The PDK used here is IHP SG13G2 with a modified .lib file: the timing, capacitance and power values were changed, while the .lef, .gds and wire RC files are unchanged. All results below are for the modified .lib, and differ from what the original PDK gives.

[config.mk]
export PLATFORM = ihp-sg13g2
export DESIGN_NAME = pe_gin_fifo_flat
export DESIGN_NICKNAME = d
export VERILOG_FILES = /design/src/rtl/pe_gin_fifo_if.sv /design/src/rtl/pe_gin_fifo.sv /design/src/flat_wrapper.sv
export SDC_FILE = /design/constraint.sdc
export NUM_CORES = 1
export LEC_CHECK = 0
export ABC_AREA = 0
export BUFFER_PORTS_ARGS = -buffer_cell sg13g2_buf_2
export CORE_MARGIN = 25
export CORE_UTILIZATION = 45
export DETAILED_ROUTE_END_ITERATION = 7
export GPL_TIMING_DRIVEN = 0
export LIB_FILES = /design/modified/sg13g2_stdcell_typ_1p20V_25C.lib
export PLACE_DENSITY = 0.66
export SYNTH_ARGS = -nofsm -noshare
export SYNTH_HDL_FRONTEND = slang
export SYNTH_SLANG_ARGS = --single-unit
[constraint.sdc]
create_clock -name clk -period 2.2 [get_ports clk]
set_input_delay 0.33 -clock clk [delete_from_list [all_inputs] [get_ports clk]]
set_output_delay 0.33 -clock clk [all_outputs]
set_load 0.02 [all_outputs]
[src/rtl/pe_gin_fifo_if.sv]
// GIN delivery channel between the multicast controller, the PE input FIFO and the PE datapath.
// The slave modport is the FIFO's view; the master modport is the surrounding logic's view.
interface pe_gin_fifo_if #(
    parameter int DATA_WIDTH = 64,
    parameter int DEPTH      = 4,
    parameter int CNT_WIDTH  = $clog2(DEPTH) + 1
);
    logic [DATA_WIDTH-1:0] data_in;
    logic                  enable_in;
    logic                  ready_out;
    logic [DATA_WIDTH-1:0] data_out;
    logic                  valid_out;
    logic                  ready_in;
    logic [CNT_WIDTH-1:0]  count;
    logic                  overflow;

    modport slave (
        input  data_in,
        input  enable_in,
        input  ready_in,
        output ready_out,
        output data_out,
        output valid_out,
        output count,
        output overflow
    );

    modport master (
        output data_in,
        output enable_in,
        output ready_in,
        input  ready_out,
        input  data_out,
        input  valid_out,
        input  count,
        input  overflow
    );
endinterface

[src/rtl/pe_gin_fifo.sv]
// DEPTH-entry input FIFO between the GIN multicast controller and a PE datapath.
// Ready/valid outputs come from registered state only; a sticky flag records any write attempted while full.
module pe_gin_fifo #(
    parameter int DATA_WIDTH = 64,
    parameter int DEPTH      = 4,
    parameter int CNT_WIDTH  = $clog2(DEPTH) + 1
) (
    input  logic             clk,
    input  logic             reset,
    pe_gin_fifo_if.slave     bus
);
    localparam int                   PTR_WIDTH = $clog2(DEPTH);
    localparam logic [CNT_WIDTH-1:0] FULL_CNT  = CNT_WIDTH'(DEPTH);

    logic [DATA_WIDTH-1:0] mem [DEPTH];
    logic [PTR_WIDTH-1:0]  wr_ptr;
    logic [PTR_WIDTH-1:0]  rd_ptr;
    logic [CNT_WIDTH-1:0]  cnt;
    logic                  overflow_q;
    logic                  not_full;
    logic                  not_empty;
    logic                  do_write;
    logic                  do_read;

    assign not_full  = (cnt != FULL_CNT);
    assign not_empty = (cnt != '0);
    assign do_write  = bus.enable_in && not_full;
    assign do_read   = not_empty && bus.ready_in;

    assign bus.ready_out = not_full;
    assign bus.valid_out = not_empty;
    assign bus.data_out  = not_empty ? mem[rd_ptr] : '0;
    assign bus.count     = cnt;
    assign bus.overflow  = overflow_q;

    // Storage has no reset; a write presented during reset is simply dropped.
    always_ff @(posedge clk) begin
        if (!reset && do_write) begin
            mem[wr_ptr] <= bus.data_in;
        end
    end

    // DEPTH is a power of two, so plain pointer increment wraps modulo DEPTH.
    always_ff @(posedge clk) begin
        if (reset) begin
            wr_ptr     <= '0;
            rd_ptr     <= '0;
            cnt        <= '0;
            overflow_q <= 1'b0;
        end else begin
            if (do_write) begin
                wr_ptr <= wr_ptr + PTR_WIDTH'(1);
            end
            if (do_read) begin
                rd_ptr <= rd_ptr + PTR_WIDTH'(1);
            end
            case ({do_write, do_read})
                2'b10:   cnt <= cnt + CNT_WIDTH'(1);
                2'b01:   cnt <= cnt - CNT_WIDTH'(1);
                default: cnt <= cnt;
            endcase
            if (bus.enable_in && !not_full) begin
                overflow_q <= 1'b1;
            end
        end
    end
endmodule

[src/flat_wrapper.sv]
// flat-port wrapper written by rule: the top's interface ports become plain ports
module pe_gin_fifo_flat 
#(
    parameter int DATA_WIDTH = 64,
    parameter int DEPTH      = 4,
    parameter int CNT_WIDTH  = $clog2(DEPTH) + 1
)
  (clk, reset, bus_data_in, bus_enable_in, bus_ready_in, bus_ready_out, bus_data_out, bus_valid_out, bus_count, bus_overflow);
  pe_gin_fifo_if #(.DATA_WIDTH(DATA_WIDTH), .DEPTH(DEPTH), .CNT_WIDTH(CNT_WIDTH)) bus_i ();
  input  logic clk;
  input  logic reset;
  input wire logic [$bits(bus_i.data_in)-1:0] bus_data_in;
  input wire logic [$bits(bus_i.enable_in)-1:0] bus_enable_in;
  input wire logic [$bits(bus_i.ready_in)-1:0] bus_ready_in;
  output wire logic [$bits(bus_i.ready_out)-1:0] bus_ready_out;
  output wire logic [$bits(bus_i.data_out)-1:0] bus_data_out;
  output wire logic [$bits(bus_i.valid_out)-1:0] bus_valid_out;
  output wire logic [$bits(bus_i.count)-1:0] bus_count;
  output wire logic [$bits(bus_i.overflow)-1:0] bus_overflow;
  assign bus_i.data_in = bus_data_in;
  assign bus_i.enable_in = bus_enable_in;
  assign bus_i.ready_in = bus_ready_in;
  assign bus_ready_out = bus_i.ready_out;
  assign bus_data_out = bus_i.data_out;
  assign bus_valid_out = bus_i.valid_out;
  assign bus_count = bus_i.count;
  assign bus_overflow = bus_i.overflow;
  pe_gin_fifo #(.DATA_WIDTH(DATA_WIDTH), .DEPTH(DEPTH), .CNT_WIDTH(CNT_WIDTH)) u_core (.clk(clk), .reset(reset), .bus(bus_i));
endmodule
[ihp-sg13g2_excerpts/config.mk]
# From ihp-sg13g2/config.mk (excerpt)
# A value set with ?= is a default, which the design's own settings replace.
export DONT_USE_CELLS += \
sg13g2_lgcp_1 \
sg13g2_sighold \
sg13g2_slgcp_1 \
sg13g2_dfrbp_2
export IO_PLACER_V ?= Metal2
export IO_PLACER_H ?= Metal3
export CORE_MARGIN ?= 17.5
export PLACE_DENSITY ?= 0.65
export MIN_ROUTING_LAYER    ?= Metal2
export MAX_ROUTING_LAYER    ?= Metal5
[ihp-sg13g2_excerpts/tech.lef]
# From ihp-sg13g2/lef/sg13g2_tech.lef (excerpt)
LAYER Metal2
  TYPE ROUTING ;
  DIRECTION VERTICAL ;
  PITCH 0.48 ;
  WIDTH 0.20 ;
END Metal2
LAYER Metal3
  TYPE ROUTING ;
  DIRECTION HORIZONTAL ;
  PITCH 0.42 ;
  WIDTH 0.20 ;
END Metal3
LAYER Metal4
  TYPE ROUTING ;
  DIRECTION VERTICAL ;
  PITCH 0.48 ;
  WIDTH 0.20 ;
END Metal4
LAYER Metal5
  TYPE ROUTING ;
  DIRECTION HORIZONTAL ;
  PITCH 0.42 ;
  WIDTH 0.20 ;
END Metal5
# From ihp-sg13g2/lef/sg13g2_stdcell.lef (excerpt)
SITE CoreSite
  CLASS CORE ;
  SIZE 0.48 BY 3.78 ;
END CoreSite
[ihp-sg13g2_excerpts/setRC.tcl]
# From ihp-sg13g2/setRC.tcl (excerpt)
# kohm/um and pF/um, for estimates until the routed wires are extracted.
set_layer_rc -layer Metal2 -resistance 2.53519E-03 -capacitance 1.69121E-04
set_layer_rc -layer Metal3 -resistance 1.54329E-03 -capacitance 1.82832E-04
set_layer_rc -layer Metal4 -resistance 6.31424E-04 -capacitance 1.66454E-04
set_layer_rc -layer Metal5 -resistance 6.84051E-04 -capacitance 8.57431E-05
set_wire_rc -signal -resistance 2.07259E-03 -capacitance 1.73072E-04
set_wire_rc -clock -resistance 2.48603E-03 -capacitance 1.44812E-04
[ihp-sg13g2_excerpts/modified/cells.lib]
/* Modified .lib (not the original IHP SG13G2 values) */
/* An excerpt, not the whole library; the values are the modified ones that the flow read. It holds,
   for a selection of cell families, the type with the most instances after synthesis (run 1). Some
   cells of the worst setup path after layout (run 1) are included. Some of that path's arcs have
   their delay table, with only the index points near the path's slews and loads. Where several
   tables fit an arc's edges, the slowest sets its delay; tables that set no delay on this path are
   left out. The other tables are samples, cut to their first index points. Everything else is left
   out. */
/* /design/modified/sg13g2_stdcell_typ_1p20V_25C.lib (modified) */
library (sg13g2_stdcell_typ_1p20V_25C) {
  delay_model : table_lookup;
  capacitive_load_unit (1,pf);
  leakage_power_unit : "1pW";
  time_unit : "1ns";
  voltage_unit : "1V";
  nom_voltage : 1.2;
  power_lut_template (POWER_7x7ds1) {
    variable_1 : input_transition_time;
    variable_2 : total_output_net_capacitance;
  }
  lu_table_template (TIMING_DELAY_7x7ds1) {
    variable_1 : input_net_transition;
    variable_2 : total_output_net_capacitance;
  }
  power_lut_template (passive_POWER_7x1ds1) {
    variable_1 : input_transition_time;
  }
  cell (sg13g2_a21oi_1) {
    area : 9.072;
    cell_leakage_power : 84.713;
    pin (Y) {
      direction : "output";
      function : "!((A1*A2)+B1)";
    }
    pin (A1) {
      direction : "input";
      capacitance : 0.00250155;
      rise_capacitance : 0.00247831;
      fall_capacitance : 0.00252479;
    }
    pin (A2) {
      direction : "input";
      capacitance : 0.00253108;
      rise_capacitance : 0.00256953;
      fall_capacitance : 0.00249262;
    }
    pin (B1) {
      direction : "input";
      capacitance : 0.00238898;
      rise_capacitance : 0.0024475;
      fall_capacitance : 0.00233047;
    }
  }
  cell (sg13g2_a21oi_2) {
    area : 14.5152;
    pin (Y) {
      direction : "output";
      function : "!((A1*A2)+B1)";
      timing () {
        related_pin : "A2";
        timing_sense : negative_unate;
        timing_type : combinational;
        cell_rise (TIMING_DELAY_7x7ds1) {
          index_1 ("0.0186, 0.0966, 0.174");
          index_2 ("0.001, 0.0468");
          values ( \
            "0.0678239, 0.247012", \
            "0.10447, 0.291078", \
            "0.125732, 0.328099" \
          );
        }
      }
    }
    pin (A1) {
      direction : "input";
      capacitance : 0.00482482;
      rise_capacitance : 0.00477923;
      fall_capacitance : 0.00487041;
    }
    pin (A2) {
      direction : "input";
      capacitance : 0.00504663;
      rise_capacitance : 0.00512223;
      fall_capacitance : 0.00497104;
    }
    pin (B1) {
      direction : "input";
      capacitance : 0.00468129;
      rise_capacitance : 0.00479877;
      fall_capacitance : 0.0045638;
    }
  }
  cell (sg13g2_and2_1) {
    area : 9.072;
    cell_leakage_power : 118.345;
    pin (X) {
      direction : "output";
      function : "(A*B)";
      internal_power () {
        related_pin : "B";
        rise_power (POWER_7x7ds1) {
          index_1 ("0.0186, 0.0966, 0.174");
          index_2 ("0.001, 0.0234, 0.039");
          values ( \
            "0.0121578, 0.012784, 0.0127876", \
            "0.0117742, 0.0123348, 0.0124847", \
            "0.0117044, 0.0121716, 0.0122257" \
          );
        }
      }
    }
    pin (A) {
      direction : "input";
      capacitance : 0.00213575;
      rise_capacitance : 0.00213727;
      fall_capacitance : 0.00213422;
    }
    pin (B) {
      direction : "input";
      capacitance : 0.00213034;
      rise_capacitance : 0.00217518;
      fall_capacitance : 0.0020855;
    }
  }
  cell (sg13g2_and4_2) {
    area : 16.3296;
    pin (X) {
      direction : "output";
      function : "(A*B*C*D)";
      timing () {
        related_pin : "D";
        timing_sense : positive_unate;
        timing_type : combinational;
        cell_rise (TIMING_DELAY_7x7ds1) {
          index_1 ("0.0966, 0.174");
          index_2 ("0.001, 0.0468");
          values ( \
            "0.241818, 0.363987", \
            "0.268524, 0.391676" \
          );
        }
      }
    }
    pin (A) {
      direction : "input";
      capacitance : 0.00199388;
      rise_capacitance : 0.00198656;
      fall_capacitance : 0.00200122;
    }
    pin (B) {
      direction : "input";
      capacitance : 0.00209377;
      rise_capacitance : 0.00212664;
      fall_capacitance : 0.0020609;
    }
    pin (C) {
      direction : "input";
      capacitance : 0.00209193;
      rise_capacitance : 0.00213258;
      fall_capacitance : 0.00205127;
    }
    pin (D) {
      direction : "input";
      capacitance : 0.00209756;
      rise_capacitance : 0.00214612;
      fall_capacitance : 0.002049;
    }
  }
  cell (sg13g2_buf_16) {
    area : 45.36;
    pin (X) {
      direction : "output";
      function : "A";
      timing () {
        related_pin : "A";
        timing_sense : positive_unate;
        timing_type : combinational;
        cell_rise (TIMING_DELAY_7x7ds1) {
          index_1 ("0.0186, 0.0966, 0.174");
          index_2 ("0.001, 0.3744");
          values ( \
            "0.0610069, 0.141637", \
            "0.102035, 0.183966", \
            "0.128648, 0.212777" \
          );
        }
      }
    }
    pin (A) {
      direction : "input";
      capacitance : 0.0165384;
      rise_capacitance : 0.0168157;
      fall_capacitance : 0.0162611;
    }
  }
  cell (sg13g2_buf_8) {
    area : 23.5872;
    cell_leakage_power : 498.737;
    pin (X) {
      direction : "output";
      function : "A";
    }
    pin (A) {
      direction : "input";
      capacitance : 0.00830881;
      rise_capacitance : 0.00844758;
      fall_capacitance : 0.00817004;
    }
  }
  cell (sg13g2_dfrbpq_1) {
    area : 48.9888;
    cell_leakage_power : 245.048;
    pin (Q) {
      direction : "output";
      function : "IQ";
    }
    pin (CLK) {
      direction : "input";
      capacitance : 0.00216035;
      rise_capacitance : 0.00231609;
      fall_capacitance : 0.00197865;
      internal_power () {
        rise_power (passive_POWER_7x1ds1) {
          index_1 ("0.0186, 0.0966, 0.174");
          values ( \
            "0.013698, 0.013219, 0.0132518" \
          );
        }
      }
    }
    pin (D) {
      direction : "input";
      capacitance : 0.0011073;
      rise_capacitance : 0.00109943;
      fall_capacitance : 0.00111518;
    }
    pin (RESET_B) {
      direction : "input";
      capacitance : 0.00396759;
      rise_capacitance : 0.00397534;
      fall_capacitance : 0.00396114;
    }
    ff (IQ,IQN) {
      clear : "RESET_B'";
      clocked_on : "CLK";
      next_state : "D";
    }
  }
  cell (sg13g2_dfrbpq_2) {
    area : 50.8032;
    pin (Q) {
      direction : "output";
      function : "IQ";
      timing () {
        related_pin : "CLK";
        timing_sense : non_unate;
        timing_type : rising_edge;
        cell_rise (TIMING_DELAY_7x7ds1) {
          index_1 ("0.0186, 0.0966");
          index_2 ("0.001, 0.0468, 0.078");
          values ( \
            "0.221072, 0.315803, 0.373301", \
            "0.270637, 0.365356, 0.422811" \
          );
        }
      }
    }
    pin (CLK) {
      direction : "input";
      capacitance : 0.00216767;
      rise_capacitance : 0.00232367;
      fall_capacitance : 0.00198565;
    }
    pin (D) {
      direction : "input";
      capacitance : 0.00111016;
      rise_capacitance : 0.0011024;
      fall_capacitance : 0.00111793;
    }
    pin (RESET_B) {
      direction : "input";
      capacitance : 0.00400196;
      rise_capacitance : 0.00401004;
      fall_capacitance : 0.00399523;
    }
    ff (IQ,IQN) {
      clear : "RESET_B'";
      clocked_on : "CLK";
      next_state : "D";
    }
  }
  cell (sg13g2_inv_1) {
    area : 5.4432;
    cell_leakage_power : 38.432;
    pin (Y) {
      direction : "output";
      function : "!(A)";
      timing () {
        related_pin : "A";
        timing_sense : negative_unate;
        timing_type : combinational;
        cell_rise (TIMING_DELAY_7x7ds1) {
          index_1 ("0.0186, 0.0966, 0.174");
          index_2 ("0.001, 0.0234, 0.039");
          values ( \
            "0.0255002, 0.105272, 0.15889", \
            "0.0493934, 0.15795, 0.213704", \
            "0.0613295, 0.199677, 0.261934" \
          );
        }
      }
    }
    pin (A) {
      direction : "input";
      capacitance : 0.00237998;
      rise_capacitance : 0.00242294;
      fall_capacitance : 0.00233704;
    }
  }
  cell (sg13g2_mux2_1) {
    area : 18.144;
    cell_leakage_power : 105.926;
    pin (X) {
      direction : "output";
      function : "(!S*A0)+(S*A1)";
      timing () {
        related_pin : "S";
        timing_sense : negative_unate;
        timing_type : combinational;
        when : "(A0 * !A1)";
        cell_fall (TIMING_DELAY_7x7ds1) {
          index_1 ("0.0966, 0.174, 0.3294");
          index_2 ("0.001, 0.0234");
          values ( \
            "0.259708, 0.359375", \
            "0.291832, 0.391321", \
            "0.337911, 0.437542" \
          );
        }
      }
      internal_power () {
        related_pin : "S";
        rise_power (POWER_7x7ds1) {
          index_1 ("0.0186, 0.0966, 0.174");
          index_2 ("0.001, 0.0234, 0.039");
          values ( \
            "0.0102568, 0.0106868, 0.0107179", \
            "0.0101535, 0.0105618, 0.0106278", \
            "0.0101183, 0.0104465, 0.0105162" \
          );
        }
      }
    }
    pin (A0) {
      direction : "input";
      capacitance : 0.00264152;
      rise_capacitance : 0.00268186;
      fall_capacitance : 0.00260118;
    }
    pin (A1) {
      direction : "input";
      capacitance : 0.00274038;
      rise_capacitance : 0.00278056;
      fall_capacitance : 0.0027002;
    }
    pin (S) {
      direction : "input";
      capacitance : 0.00479779;
      rise_capacitance : 0.00484176;
      fall_capacitance : 0.00475383;
    }
  }
  cell (sg13g2_nand2_1) {
    area : 7.2576;
    cell_leakage_power : 56.8719;
    pin (Y) {
      direction : "output";
      function : "!(A*B)";
      timing () {
        related_pin : "A";
        timing_sense : negative_unate;
        timing_type : combinational;
        cell_rise (TIMING_DELAY_7x7ds1) {
          index_1 ("0.0186, 0.0966");
          index_2 ("0.001, 0.0234");
          values ( \
            "0.0238539, 0.0912033", \
            "0.0458909, 0.135989" \
          );
        }
      }
    }
    pin (A) {
      direction : "input";
      capacitance : 0.0023376;
      rise_capacitance : 0.00237139;
      fall_capacitance : 0.00230382;
    }
    pin (B) {
      direction : "input";
      capacitance : 0.00241228;
      rise_capacitance : 0.00250778;
      fall_capacitance : 0.00231676;
    }
  }
  cell (sg13g2_nor2_1) {
    area : 7.2576;
    cell_leakage_power : 38.1448;
    pin (Y) {
      direction : "output";
      function : "!(A+B)";
    }
    pin (A) {
      direction : "input";
      capacitance : 0.00228051;
      rise_capacitance : 0.00225914;
      fall_capacitance : 0.00230189;
    }
    pin (B) {
      direction : "input";
      capacitance : 0.00218929;
      rise_capacitance : 0.00224458;
      fall_capacitance : 0.00213401;
    }
  }
  cell (sg13g2_nor2_2) {
    area : 10.8864;
    pin (Y) {
      direction : "output";
      function : "!(A+B)";
      timing () {
        related_pin : "A";
        timing_sense : negative_unate;
        timing_type : combinational;
        cell_fall (TIMING_DELAY_7x7ds1) {
          index_1 ("0.0186, 0.0966, 0.174");
          index_2 ("0.001, 0.0234");
          values ( \
            "0.0250635, 0.0538659", \
            "0.0518233, 0.097484", \
            "0.0668742, 0.126975" \
          );
        }
      }
    }
    pin (A) {
      direction : "input";
      capacitance : 0.00435249;
      rise_capacitance : 0.0043182;
      fall_capacitance : 0.00438678;
    }
    pin (B) {
      direction : "input";
      capacitance : 0.00420324;
      rise_capacitance : 0.00431334;
      fall_capacitance : 0.00409313;
    }
  }
  cell (sg13g2_o21ai_1) {
    area : 9.072;
    cell_leakage_power : 79.7832;
    pin (Y) {
      direction : "output";
      function : "!((A1+A2)*B1)";
      timing () {
        related_pin : "A1";
        timing_sense : negative_unate;
        timing_type : combinational;
        cell_rise (TIMING_DELAY_7x7ds1) {
          index_1 ("0.0186, 0.0966");
          index_2 ("0.001, 0.0234");
          values ( \
            "0.0748625, 0.250462", \
            "0.10679, 0.286756" \
          );
        }
      }
    }
    pin (A1) {
      direction : "input";
      capacitance : 0.00236009;
      rise_capacitance : 0.00242493;
      fall_capacitance : 0.00229524;
    }
    pin (A2) {
      direction : "input";
      capacitance : 0.00233842;
      rise_capacitance : 0.00246928;
      fall_capacitance : 0.00220756;
    }
    pin (B1) {
      direction : "input";
      capacitance : 0.00224674;
      rise_capacitance : 0.00230973;
      fall_capacitance : 0.00218375;
    }
  }
  cell (sg13g2_or3_1) {
    area : 12.7008;
    cell_leakage_power : 53.6461;
    pin (X) {
      direction : "output";
      function : "(A+B+C)";
      timing () {
        related_pin : "A";
        timing_sense : positive_unate;
        timing_type : combinational;
        cell_rise (TIMING_DELAY_7x7ds1) {
          index_1 ("0.0186, 0.0966");
          index_2 ("0.001, 0.0234");
          values ( \
            "0.0723032, 0.148061", \
            "0.118095, 0.194294" \
          );
        }
      }
    }
    pin (A) {
      direction : "input";
      capacitance : 0.00254235;
      rise_capacitance : 0.00255271;
      fall_capacitance : 0.00253199;
    }
    pin (B) {
      direction : "input";
      capacitance : 0.00247708;
      rise_capacitance : 0.00251309;
      fall_capacitance : 0.00244106;
    }
    pin (C) {
      direction : "input";
      capacitance : 0.00235502;
      rise_capacitance : 0.0024494;
      fall_capacitance : 0.00226064;
    }
  }
  cell (sg13g2_tiehi) {
    area : 7.2576;
    cell_leakage_power : 25.5491;
    pin (L_HI) {
      direction : "output";
      function : "1";
    }
  }
  cell (sg13g2_xor2_1) {
    area : 14.5152;
    cell_leakage_power : 92.4085;
    pin (X) {
      direction : "output";
      function : "(A^B)";
      timing () {
        related_pin : "A";
        timing_sense : non_unate;
        timing_type : combinational;
        cell_rise (TIMING_DELAY_7x7ds1) {
          index_1 ("0.0186, 0.0966");
          index_2 ("0.001, 0.0234, 0.039");
          values ( \
            "0.0657733, 0.213547, 0.314757", \
            "0.0978204, 0.250619, 0.352158" \
          );
        }
      }
    }
    pin (A) {
      direction : "input";
      capacitance : 0.00471112;
      rise_capacitance : 0.00476719;
      fall_capacitance : 0.00465504;
    }
    pin (B) {
      direction : "input";
      capacitance : 0.0042112;
      rise_capacitance : 0.00427775;
      fall_capacitance : 0.00414465;
    }
  }
}
# results with the modified .lib
# Word-level counts from Yosys, hierarchy flattened
# Memories as Yosys holds them, arrays and structs flattened. A register that Yosys moved wholly into a read port is not among the register bits.
# Index checks and enable logic that the tools add are counted.
# word_totals
ram_bits	256
n_memories	1
elab_cells	26
regBits	8
# classes
addsub	4
n_mux	6
n_reduce_logical	8
eq_ne	3
# mem_list
name	depth	word_bits	rd	rd_clocked_by_memory_dff	wr	line_no	text
u_core.mem	4	64	1	1	1	pe_gin_fifo.sv:15	logic [DATA_WIDTH-1:0] mem [DEPTH];
# ops
op	n
$mux W64	1
$pmux W3 S2	1
$add A2 B1 Y2 const B	2
$logic_and A1 B1 Y1	4
$mux W2	2
$add A3 B1 Y3 const B	1
$ne A3 B3 Y1 const B	1
$reduce_bool A3 Y1	1
$sub A3 B1 Y3 const B	1
$eq A2 B1 Y1 const B	1
$eq A2 B2 Y1 const B	1
$logic_not A1 Y1	2
$mux W1	2
$reduce_bool A2 Y1	1

# Depth between registers and ports, before layout
# Gate-level depths: netlist (run 1).
# depth
ltp_word	5
depth_mapped	8
depth_no_buf	4

# Worst setup path before layout (run 1)
# OpenSTA, ideal clock, no wires.
# synth_path
path_type	register to register
start	register u_core.cnt[0], in the netlist u_core.bus.count[0]
end	memory u_core.mem[3][10]
setup_ns	0.168
setup_slack_ns	0.673
path_stages_with_launch	8
arrival_ns	1.359
synth_period_minus_slack_ns	1.527
cell_sequence	dfrbpq_1 -> buf_16 -> nor2_2 -> a21oi_2 -> and4_2 -> buf_16 -> buf_16 -> mux2_1
# synth_via
elab_chain_cells	5
# synth_lines
item	line_no	text
start, declared	pe_gin_fifo.sv:18	logic [CNT_WIDTH-1:0] cnt;
start signal, assigned	pe_gin_fifo.sv:58	2'b10: cnt <= cnt + CNT_WIDTH'(1);
start signal, assigned	pe_gin_fifo.sv:59	2'b01: cnt <= cnt - CNT_WIDTH'(1);
start signal, assigned	pe_gin_fifo.sv:60	default: cnt <= cnt;
$ne A3 B3 Y1	pe_gin_fifo.sv:25	assign not_full = (cnt != FULL_CNT);
$logic_and A1 B1 Y1	pe_gin_fifo.sv:27	assign do_write = bus.enable_in && not_full;
$logic_and A1 B1 Y1	pe_gin_fifo.sv:38	if (!reset && do_write) begin
$mux W1	pe_gin_fifo.sv:38	
$mux W1 (implied by the code)	pe_gin_fifo.sv:39	mem[wr_ptr] <= bus.data_in;
end, declared	pe_gin_fifo.sv:15	
# Every way passes these cells.

# Worst setup path in the final report (run 1)
# layout_path
start	register u_core.cnt[0], in the netlist u_core.bus.count[0]
end	memory u_core.mem[3][28]
# The elaborated chain is that of the path after synthesis.

# The excerpt's cells in the synthesized netlist (run 1)
# synth_cell_usage
cell_type	n	area_um2
dfrbpq_1	266	13031.0
mux2_1	257	4663.0
and2_1	65	589.7
buf_8	20	471.7
buf_16	8	362.9
nor2_1	8	58.1
nand2_1	5	36.3
a21oi_1	4	36.3
o21ai_1	3	27.2
inv_1	3	16.3
xor2_1	2	29.0
or3_1	2	25.4
and4_2	1	16.3
a21oi_2	1	14.5
nor2_2	1	10.9
tiehi	1	7.3
other types (15)	108	2899.4
total	755	22295.3

# Slew, load and delay along the final worst setup path (run 1)
# Extracted parasitics: loads include the wires, and delays are computed at the effective capacitance, not at the whole load.
# layout_launch
path_type	register to register
launch_clock_arrival_ns	0.3312
# layout_arcs
cell_type	arc	edge_in_out	input_wire_delay_ns	in_slew_ns	fanout	load_cap_pF	cell_delay_ns
dfrbpq_2	CLK->Q	rise->rise	0.0000	0.0274	2	0.0208	0.2676
buf_16	A->X	rise->rise	0.0002	0.0718	3	0.0142	0.0919
buf_2	A->X	rise->rise	0.0002	0.0220	8	0.0283	0.1083
nor2_2	A->Y	rise->fall	0.0004	0.0729	2	0.0101	0.0602
a21oi_2	A2->Y	fall->rise	0.0001	0.0381	6	0.0238	0.1669
and4_2	D->X	rise->rise	0.0003	0.1596	1	0.0194	0.3128
buf_16	A->X	rise->rise	0.0003	0.0891	3	0.0450	0.1072
buf_4	A->X	rise->rise	0.0015	0.0303	8	0.1366	0.1984
buf_16	A->X	rise->rise	0.0021	0.1607	3	0.0228	0.1289
buf_2	A->X	rise->rise	0.0003	0.0290	8	0.0702	0.1779
mux2_1	S->X	rise->fall	0.0010	0.1625	1	0.0034	0.2977
# layout_path_end
arrival_ns	2.2552
t_required_ns	2.3669
setup_slack_ns	0.1117

# results with the modified .lib
==> flow_summary.toml, run 1 <==
[final_layout]
fin_nets = 1320
n_antenna_cell = 0
final_cell_area_um2 = 28300
drive_gt1_frac = 0.228
multi_input_area_um2 = 8120
fillers = 2367
syn2layout_area_growth_pct = 26.7
stdcell_count = 1257
register_area_um2 = 13000

[detailed_routing]
wl_per_cell_um = 32.6
via_per_inst = 5.54
drtAntennaViolNets = 0
first_pass_iters = 4
drc_errors = 0
metal2_length_um = 22000
wl_um = 41000
wl_metal4_um = 190
route.metal3.wl_um = 18800
drt_iter0_drc = 241
vias = 6958

[min_path]
min_path_cells = 2
hp-class = "in -> reg"
hold_start = "reset"

[synthesis]
synth.most_common_cell = "dfrbpq_1"
ys_seq_area_frac = 0.584
synthTopCellsByArea = "dfrbpq_1 (58%), mux2_1 (21%), mux4_1 (11%)"
synthDistinctLibCells = 31
netlist_area_um2 = 22300
synth_commonest_cells = "dfrbpq_1 (266), mux2_1 (257), and2_1 (65)"
synth.ff_latch_count = 266
synthCells = 755
syn_area_per_cell_um2 = 29.5
synth_top_area_frac = 0.584
synth_flop_cell = "dfrbpq_1"
yosys_warnings = 1
synth_top_area_cell = "dfrbpq_1"

[place]
io_buffer_count = 135
dpl.hpwl_um = 31000
place_ws_ns = -0.546
place_area_um2 = 25800
dp_cells = 1208
gp_congestion = 0.530

[global_routing]
grt_pass1_wl_um = 61100
metal3_usage = 0.121
antenna_found_initial = 0
grt_use_total = 0.0730
grt_pass1_vias = 8029
busiest_layer = "Metal2"
grt_use_metal4 = 0
grtUsagemetal2 = 0.176
globalRoute.totalOverflow = 0
grt_max_degree = 9

[floorplan]
start_util = 0.459
nWellTaps = 0
fp.dieArea_um2 = 74300
rows = 58
ios = 138
core_um2 = 48600
die_w_um = 273
fp.dieH_um = 273

[worst_setup_path]
crit_fanout = 8
r2r-end = "u_core.mem[3][28]"
criticalPathCategory = "reg -> reg"
r2r_start = "u_core.bus.count[0]"
worstPathRequired_ns = 2.37
ff2ff_setup_slack_ns = 0.11
worstPathArrival_ns = 2.26
cp-end-kind = "flip-flop"
r2r_cells = 10
cp-start-kind = "flip-flop"

[clock_tree]
clockBufferDepth = 3
cts_sinks = 266
path_clk_slew_ns = 0.03
insertion_delay_ns = 0.33
cts_tree = "done"
root_buffer = "buf_8"
cts_made_buffers = 43
htreeDepth = 3

[flow_run]
max-cap-violations = 0

[power_and_ir_drop]
power_mw = 17.6
power.density_nw_per_um2 = 623
leakagePower_nw = 713
peakVddDrop_mv = 8.71

[sta]
final.min_clock_period_ns = 2.09
skew_ns = 0.00521
max_slew_margin = 0.868
fmax_ghz = 0.479
setup-tns-final_ns = 0
setup_viol = 0
drv_slew = 0
max_slew.worst_pin.slew_ns = 0.331
hold_viol_final = 0
drv_fanout = 0
finalWorstSetupSlack_ns = 0.112
finalCritPeriodShare = 0.949

[run_status]
status = "completed"
[flip-flops by register name, summed over array words and instances (netlist names), named ones only]
register	count
u_core.mem	256
u_core.bus.count	3
u_core.rd_ptr	2
u_core.wr_ptr	2
u_core.bus.overflow	1
[routing by layer]
metal,vias up,share of wire
Metal5,-,0
Metal4,0,0.0046
Metal3,38,0.46
Metal2,3138,0.54
Metal1,3782,-
[through the flow]
| stage | util | hold WS (ns) |
|---|---|---|
| after global routing | 0.581 | 0.140 |
| after detailed placement | 0.531 | 0.390 |
| after floorplan | - | 0.362 |
| after global placement | 0.523 | 0.380 |
| final | 0.581 | 0.165 |
| after CTS | 0.580 | 0.139 |
[how the worst max path moves through the flow]
stage                   startpoint                end
6_report       u_core.bus.count[0]  u_core.mem[3][28]
5_1_grt        u_core.bus.count[0]  u_core.mem[3][59]
4_1_cts                  flip-flop    bus_data_out[1]
3_5_place_dp   u_core.bus.count[0]  u_core.mem[3][28]
3_3_place_gp   u_core.bus.count[0]    bus_data_out[1]
2_1_floorplan  u_core.bus.count[0]  u_core.mem[3][10]
[final cells by class]
type                            instances  area share
Buffer                                 54      0.0399
Clock buffer                           50      0.0733
Inverter                                4     0.00122
Multi-Input combinational cell        428       0.287
Sequential cell                       266       0.461
Tie cell                              266      0.0683
Timing Repair Buffer                  189      0.0685
[cells by family (layout without fill, tap and decap cells)]
kind of cell / count (synthesis) / in the layout / synth area share
buf+inv: 60 / 297 / 0.0513
mux: 321 / 321 / 0.319
other cells: 1 / 266 / 0.000326
flops: 266 / 266 / 0.584
simple gates: 95 / 95 / 0.0393
xor+xnor: 3 / 3 / 0.00195
compound gates: 9 / 9 / 0.00415
[cells in the final DEF (no fill, tap or decap), types with 2 or more instances in the layout]
cell type / count
or3_1: 2
buf_8: 43
nand2_1: 5
dfrbpq_1: 264
nand3b_1: 2
dfrbpq_2: 2
nor2_1: 8
and2_2: 2
and3_1: 2
a21oi_1: 4
o21ai_1: 3
mux4_1: 64
buf_4: 19
mux2_1: 257
nand3_1: 4
buf_1: 15
tiehi: 266
xor2_1: 2
buf_2: 167
buf_16: 49
and2_1: 63
inv_1: 3
[what timing repair did]
action	CTS	global route
endpoints found under the hold margin	0	0
setup buffers	0	1
resized for setup	79	14
setup endpoints to repair	219	113
hold buffers	0	0
pin swaps	0	1
[worst max-delay path: stages, from the launching register on]
cell and delay, ns:
dfrbpq_2 0.27, buf_16 0.09, buf_2 0.11, nor2_2 0.06
a21oi_2 0.17, and4_2 0.31, buf_16 0.11, buf_4 0.20
buf_16 0.13, buf_2 0.18, mux2_1 0.30
[power breakdown]
group	internal, mW	switching (mW)
Combinational	1.37	0.580
Clock	3.68	1.33
Sequential	10.2	0.408
Total	15.3	2.32
Note: power is estimated with default switching activity, not from simulation.
==> run 2, diff against run 1 <==
--- a/config.mk
+++ b/config.mk
@@ -12,7 +12,7 @@
 export DETAILED_ROUTE_END_ITERATION = 7
 export GPL_TIMING_DRIVEN = 0
 export LIB_FILES = /design/modified/sg13g2_stdcell_typ_1p20V_25C.lib
-export PLACE_DENSITY = 0.66
+export PLACE_DENSITY = 0.71
 export SYNTH_ARGS = -nofsm -noshare
 export SYNTH_HDL_FRONTEND = slang
 export SYNTH_SLANG_ARGS = --single-unit
==> constraint.sdc (replaced) <==
create_clock -name clk -period 1.75 [get_ports clk]
set_input_delay 0.2625 -clock clk [delete_from_list [all_inputs] [get_ports clk]]
set_output_delay 0.2625 -clock clk [all_outputs]
set_load 0.02 [all_outputs]
# results with the modified .lib
==> run 2 against run 1 <==
Compared with the run above:
- the run now ends with negative setup slack unresolved
- highest routed layer unchanged
- combinational power is 53% higher
- clock-buffer cell count stayed put
- register-to-register slack hardly changed
- sequential cell count stayed put
==> flow_summary.toml, run 2 (same netlist as run 1, synthesis figures left out) <==
[floorplan]
ios = 138
nWellTaps = 0
core_um2 = 48600
fp.dieArea_um2 = 74300
start_util = 0.459
fp.dieH_um = 273
die_w_um = 273
rows = 58

[detailed_routing]
first_pass_iters = 4
drtAntennaViolNets = 0
drt_iter0_drc = 221
wl_um = 41900
via_per_inst = 5.51
drc_errors = 0
vias = 7046
wl_per_cell_um = 32.8

[place]
dp_cells = 1208
io_buffer_count = 135
gp_congestion = 0.528
place_area_um2 = 25800
dpl.hpwl_um = 30900

[sta]
max_slew.worst_pin.slew_ns = 0.297
whs_ns = 0.0860
hold_viol_final = 0
finalWorstSetupSlack_ns = -0.0611
setup_viol = 39
final.min_clock_period_ns = 1.81
finalCritPeriodShare = 1.03
drv_fanout = 0
fmax_ghz = 0.552
drv_slew = 0
skew_ns = 0.00738
setup-tns-final_ns = -0.822
max_slew_margin = 0.882
rsz0062_at_grt = "true"

[worst_setup_path]
criticalPathCategory = "reg -> out"
crit_fanout = 8
cp-start-kind = "flip-flop"
cp-end-kind = "primary output"
worstPathArrival_ns = 1.55
worstPathRequired_ns = 1.49

[power_and_ir_drop]
peakVddDrop_mv = 9.77
p_seq_frac = 0.590
swShare = 0.133
leakagePower_nw = 712
power.density_nw_per_um2 = 748
p_int_mw = 19.7
power_frac_comb = 0.132
switchingPower_mw = 3.02
clockPowerShare = 0.278

[final_layout]
stdcell_count = 1279
fillers = 2186
fin_util = 0.624
top_register = "u_core.mem"
syn2layout_area_growth_pct = 36.0
n_antenna_cell = 0
final_cell_mix = "tiehi (266), dfrbpq_1 (262), mux2_1 (257)"
final_cell_area_um2 = 30300
multi_input_area_um2 = 8160
largest_register_ffs = 256
final_common_cell = "tiehi"
register_area_um2 = 13000
drive_gt1_frac = 0.251
fin_nets = 1342

[global_routing]
grt_max_degree = 9
grt_pass1_vias = 8054
grt_use_total = 0.0741
grt_pass1_wl_um = 62200
antenna_found_initial = 0
globalRoute.totalOverflow = 0

[clock_tree]
cts_tree = "done"
insertion_delay_ns = 0.34
cts_sinks = 266
hold_buffers = 0
root_buffer = "buf_8"
path_clk_slew_ns = 0.03
cts_made_buffers = 43
clockBufferDepth = 3
htreeDepth = 3

[flow_run]
max-cap-violations = 0

[min_path]
hp-class = "in -> reg"

[run_status]
violations = "negative setup slack"
status = "finished, violations left"
## run 2: cell count changes in the layout (fill, tap and decap cells not counted)
cell,before,now
dfrbpq_2,2,4
buf_2,167,85
buf_4,19,10
buf_1,15,29
dfrbpq_1,264,262
buf_8,43,121
and2_1,63,38
and2_2,2,27
buf_16,49,70
## run 2: worst paths after layout
path | from | endpoint | slack [ns] | cells after the start
max | flip-flop | bus_data_out[52] | -0.06 | 7
min | reset | flip-flop | 0.09 | 2
max reg2reg | u_core.bus.count[0] | u_core.mem[3][51] | 0.11 | 9
min reg2reg | u_core.bus.overflow | u_core.bus.overflow | 0.40 | 2
## run 2: area by class of cell
| type | instances | share of cell area |
|---|---|---|
| Sequential cell | 266 | 0.430 |
| Multi-Input combinational cell | 428 | 0.269 |
| Timing Repair Buffer | 214 | 0.124 |
| Clock buffer | 50 | 0.0683 |
| Tie cell | 266 | 0.0637 |
| Buffer | 51 | 0.0439 |
| Inverter | 4 | 0.00114 |
## run 2: stage by stage
stage	setup WS [ns]	total power, mW
detailed placement	-1.03	15.9
finish	-0.0611	22.7
global placement	-0.201	15.7
floorplan	0.223	15.1
global route	-0.172	23.3
CTS	-0.0818	22.7
## run 2: metal layers
layer	routed length, µm	GRT usage	share of wire	vias to the layer above
Metal5	0	0	0	-
Metal4	180	0.000585	0.0043	0
Metal3	18900	0.122	0.45	33
Metal2	22800	0.179	0.54	3172
Metal1	-	-	-	3841
## run 2: power by group through the flow
| stage | clock network [mW] | registers (mW) | logic (mW) |
|---|---|---|---|
| 6_report | 6.31 | 13.4 | 2.99 |
| 3_3_place_gp | 0 | 13.4 | 2.29 |
| 3_5_place_dp | 0 | 13.5 | 2.38 |
| 2_1_floorplan | 0 | 13.3 | 1.87 |
| 5_1_grt | 6.59 | 13.5 | 3.19 |
| 4_1_cts | 6.37 | 13.4 | 2.93 |
## run 2: critical path: stages, from the launching register on
cell      delay [ns]
dfrbpq_1        0.24
buf_8           0.10
buf_16          0.09
buf_1           0.10
buf_8           0.08
mux4_1          0.34
and2_2          0.16
buf_8           0.10
## run 2: repair_timing
item,in CTS,in global routing
pin swaps,56,18
gates resized for setup,235,43
endpoints found under the setup margin,306,220
setup buffers,23,4
==> run 3, diff against run 2 <==
--- a/config.mk
+++ b/config.mk
@@ -13,6 +13,7 @@
 export GPL_TIMING_DRIVEN = 0
 export LIB_FILES = /design/modified/sg13g2_stdcell_typ_1p20V_25C.lib
 export PLACE_DENSITY = 0.71
+export REMOVE_ABC_BUFFERS = 1
 export SYNTH_ARGS = -nofsm -noshare
 export SYNTH_HDL_FRONTEND = slang
 export SYNTH_SLANG_ARGS = --single-unit
# results with the modified .lib
==> run 3 against run 2 <==
Compared with the run above:
- the flow still finishes with violations (negative setup slack)
- first-iteration DRC count is 35% higher
- sequential share of layout area is 0.63 points higher
- critical path depth stayed put
- core utilization is 0.91 points lower
- final area is 1.5% lower
- clock power hardly changed
- wire length hardly changed
- critical endpoint is now bus_data_out[29]
==> flow_summary.toml, run 3 (same netlist as run 1, synthesis figures left out) <==
[clock_tree]
root_buffer = "buf_8"
insertion_delay_ns = 0.34
cts_made_buffers = 43
hold_buffers = 0
clockBufferDepth = 3
cts_tree = "done"
htreeDepth = 3
path_clk_slew_ns = 0.03
cts_sinks = 266

[floorplan]
fp.dieArea_um2 = 74300
ios = 138
fp.dieH_um = 273
start_util = 0.459
die_w_um = 273
core_um2 = 48600
nWellTaps = 0
rows = 58

[global_routing]
grt_use_metal4 = 0
grt_pass1_vias = 7913
busiest_layer = "Metal2"
grt_max_degree = 9
grtUsagemetal2 = 0.177
antenna_found_initial = 0
grt_pass1_wl_um = 61500
grt_use_total = 0.0738
metal3_usage = 0.124
globalRoute.totalOverflow = 0

[power_and_ir_drop]
leakagePower_nw = 716
p_int_mw = 19.6
peakVddDrop_mv = 12.9
power_frac_comb = 0.129
power.density_nw_per_um2 = 758
swShare = 0.133
power_mw = 22.6
clockPowerShare = 0.280
switchingPower_mw = 3.02
p_seq_frac = 0.591

[worst_setup_path]
worstPathRequired_ns = 1.49
cp-end-kind = "primary output"
cp-start-kind = "flip-flop"
r2r-end = "u_core.mem[3][19]"
r2r_start = "u_core.bus.count[1]"
r2r_cells = 9
ff2ff_setup_slack_ns = 0.06
criticalPathCategory = "reg -> out"
crit_fanout = 8
worstPathArrival_ns = 1.54

[final_layout]
stdcell_count = 1267
final_common_cell = "tiehi"
syn2layout_area_growth_pct = 34.0
multi_input_area_um2 = 8150
n_antenna_cell = 0
largest_register_ffs = 256
drive_gt1_frac = 0.248
register_area_um2 = 13000
fin_nets = 1330
final_cell_mix = "tiehi (266), dfrbpq_1 (263), mux2_1 (257)"
top_register = "u_core.mem"
fillers = 2174
final_cell_area_um2 = 29900

[sta]
hold_viol_final = 0
skew_ns = 0.00891
max_slew_margin = 0.924
drv_slew = 0
fmax_ghz = 0.556
setup_viol = 28
final.min_clock_period_ns = 1.80
max_slew.worst_pin.slew_ns = 0.192
finalWorstSetupSlack_ns = -0.0482
drv_fanout = 0
rsz0062_at_grt = "true"
finalCritPeriodShare = 1.03

[min_path]
hold_start = "bus_data_in[58]"
hp-class = "in -> reg"
min_path_cells = 2
hold_path_end = "u_core.mem[3][58]"

[detailed_routing]
first_pass_iters = 4
wl_per_cell_um = 33.1
wl_um = 41900
drc_errors = 0
drt_iter0_drc = 298
vias = 7028
via_per_inst = 5.55
drtAntennaViolNets = 0

[place]
gp_congestion = 0.524
dpl.hpwl_um = 30300
dp_cells = 1179
io_buffer_count = 137
place_area_um2 = 24900

[run_status]
violations = "negative setup slack"
status = "finished, violations left"

[flow_run]
max-cap-violations = 0
==> run 3: changes by cell type in the layout (fill, tap and decap cells not counted), moves of 5 or more <==
cell / before / now
buf_8: 121 / 113
buf_4: 10 / 15
buf_16: 70 / 63
and2_2: 27 / 20
buf_2: 85 / 94
and2_1: 38 / 45
buf_1: 29 / 18
==> run 3: worst max-delay path by stage <==
stage	from	to	slack (ns)	depth (start not counted)
2_1_floorplan	flip-flop	bus_data_out[0]	-2.01	2
5_1_grt	flip-flop	bus_data_out[34]	-0.15	7
3_5_place_dp	flip-flop	bus_data_out[29]	-1.11	7
6_report	flip-flop	bus_data_out[29]	-0.05	7
4_1_cts	flip-flop	bus_data_out[29]	-0.09	7
3_3_place_gp	u_core.bus.count[0]	u_core.mem[0][52]	-3.61	4
==> run 3: layer usage <==
metal / wire, µm / share of wire
Metal3: 19000 / 0.45
Metal4: 177 / 0.0042
Metal2: 22800 / 0.54
Metal5: 0 / 0
==> run 3: final cells by class <==
class                   instances  share of cell area
flip-flops and latches        266               0.436
clock buffers                  50              0.0694
tie cells                     266              0.0646
multi-input cells             428               0.273
inverters                       4             0.00115
repair buffers                253               0.156
==> run 3: repair_timing <==
item                                    in CTS  in global routing
gates resized for setup                    225                 78
setup buffers                               24                 19
endpoints found under the setup margin     317                220
pin swaps                                   18                 38
==> run 3: power groups by stage <==
stage                     Combinational (mW)  Clock, mW  Sequential (mW)
final                                   2.93       6.33             13.4
after global routing                    3.13       6.61             13.5
after CTS                               2.71       6.39             13.4
after detailed placement                2.30          0             13.5
after global placement                  2.58          0             13.5
after floorplan                         1.97          0             13.3
==> run 3: critical path, cell delays in order, from the launching register on <==
cell	delay, ns
dfrbpq_1	0.24
buf_8	0.11
buf_16	0.09
buf_16	0.08
buf_16	0.09
mux4_1	0.34
and2_2	0.15
buf_8	0.10
==> run 3: per-stage QoR <==
step	util	worst slack (ns)	TNS [ns]	hold slack, ns
after floorplan	-	-2.01	-414.04	0.330
after global placement	0.501	-3.61	-843.54	0.378
after detailed placement	0.513	-1.11	-150.83	0.390
after CTS	0.594	-0.0876	-3.01	0.183
after global routing	0.615	-0.151	-7.02	0.185
final	0.615	-0.0482	-0.502	0.216
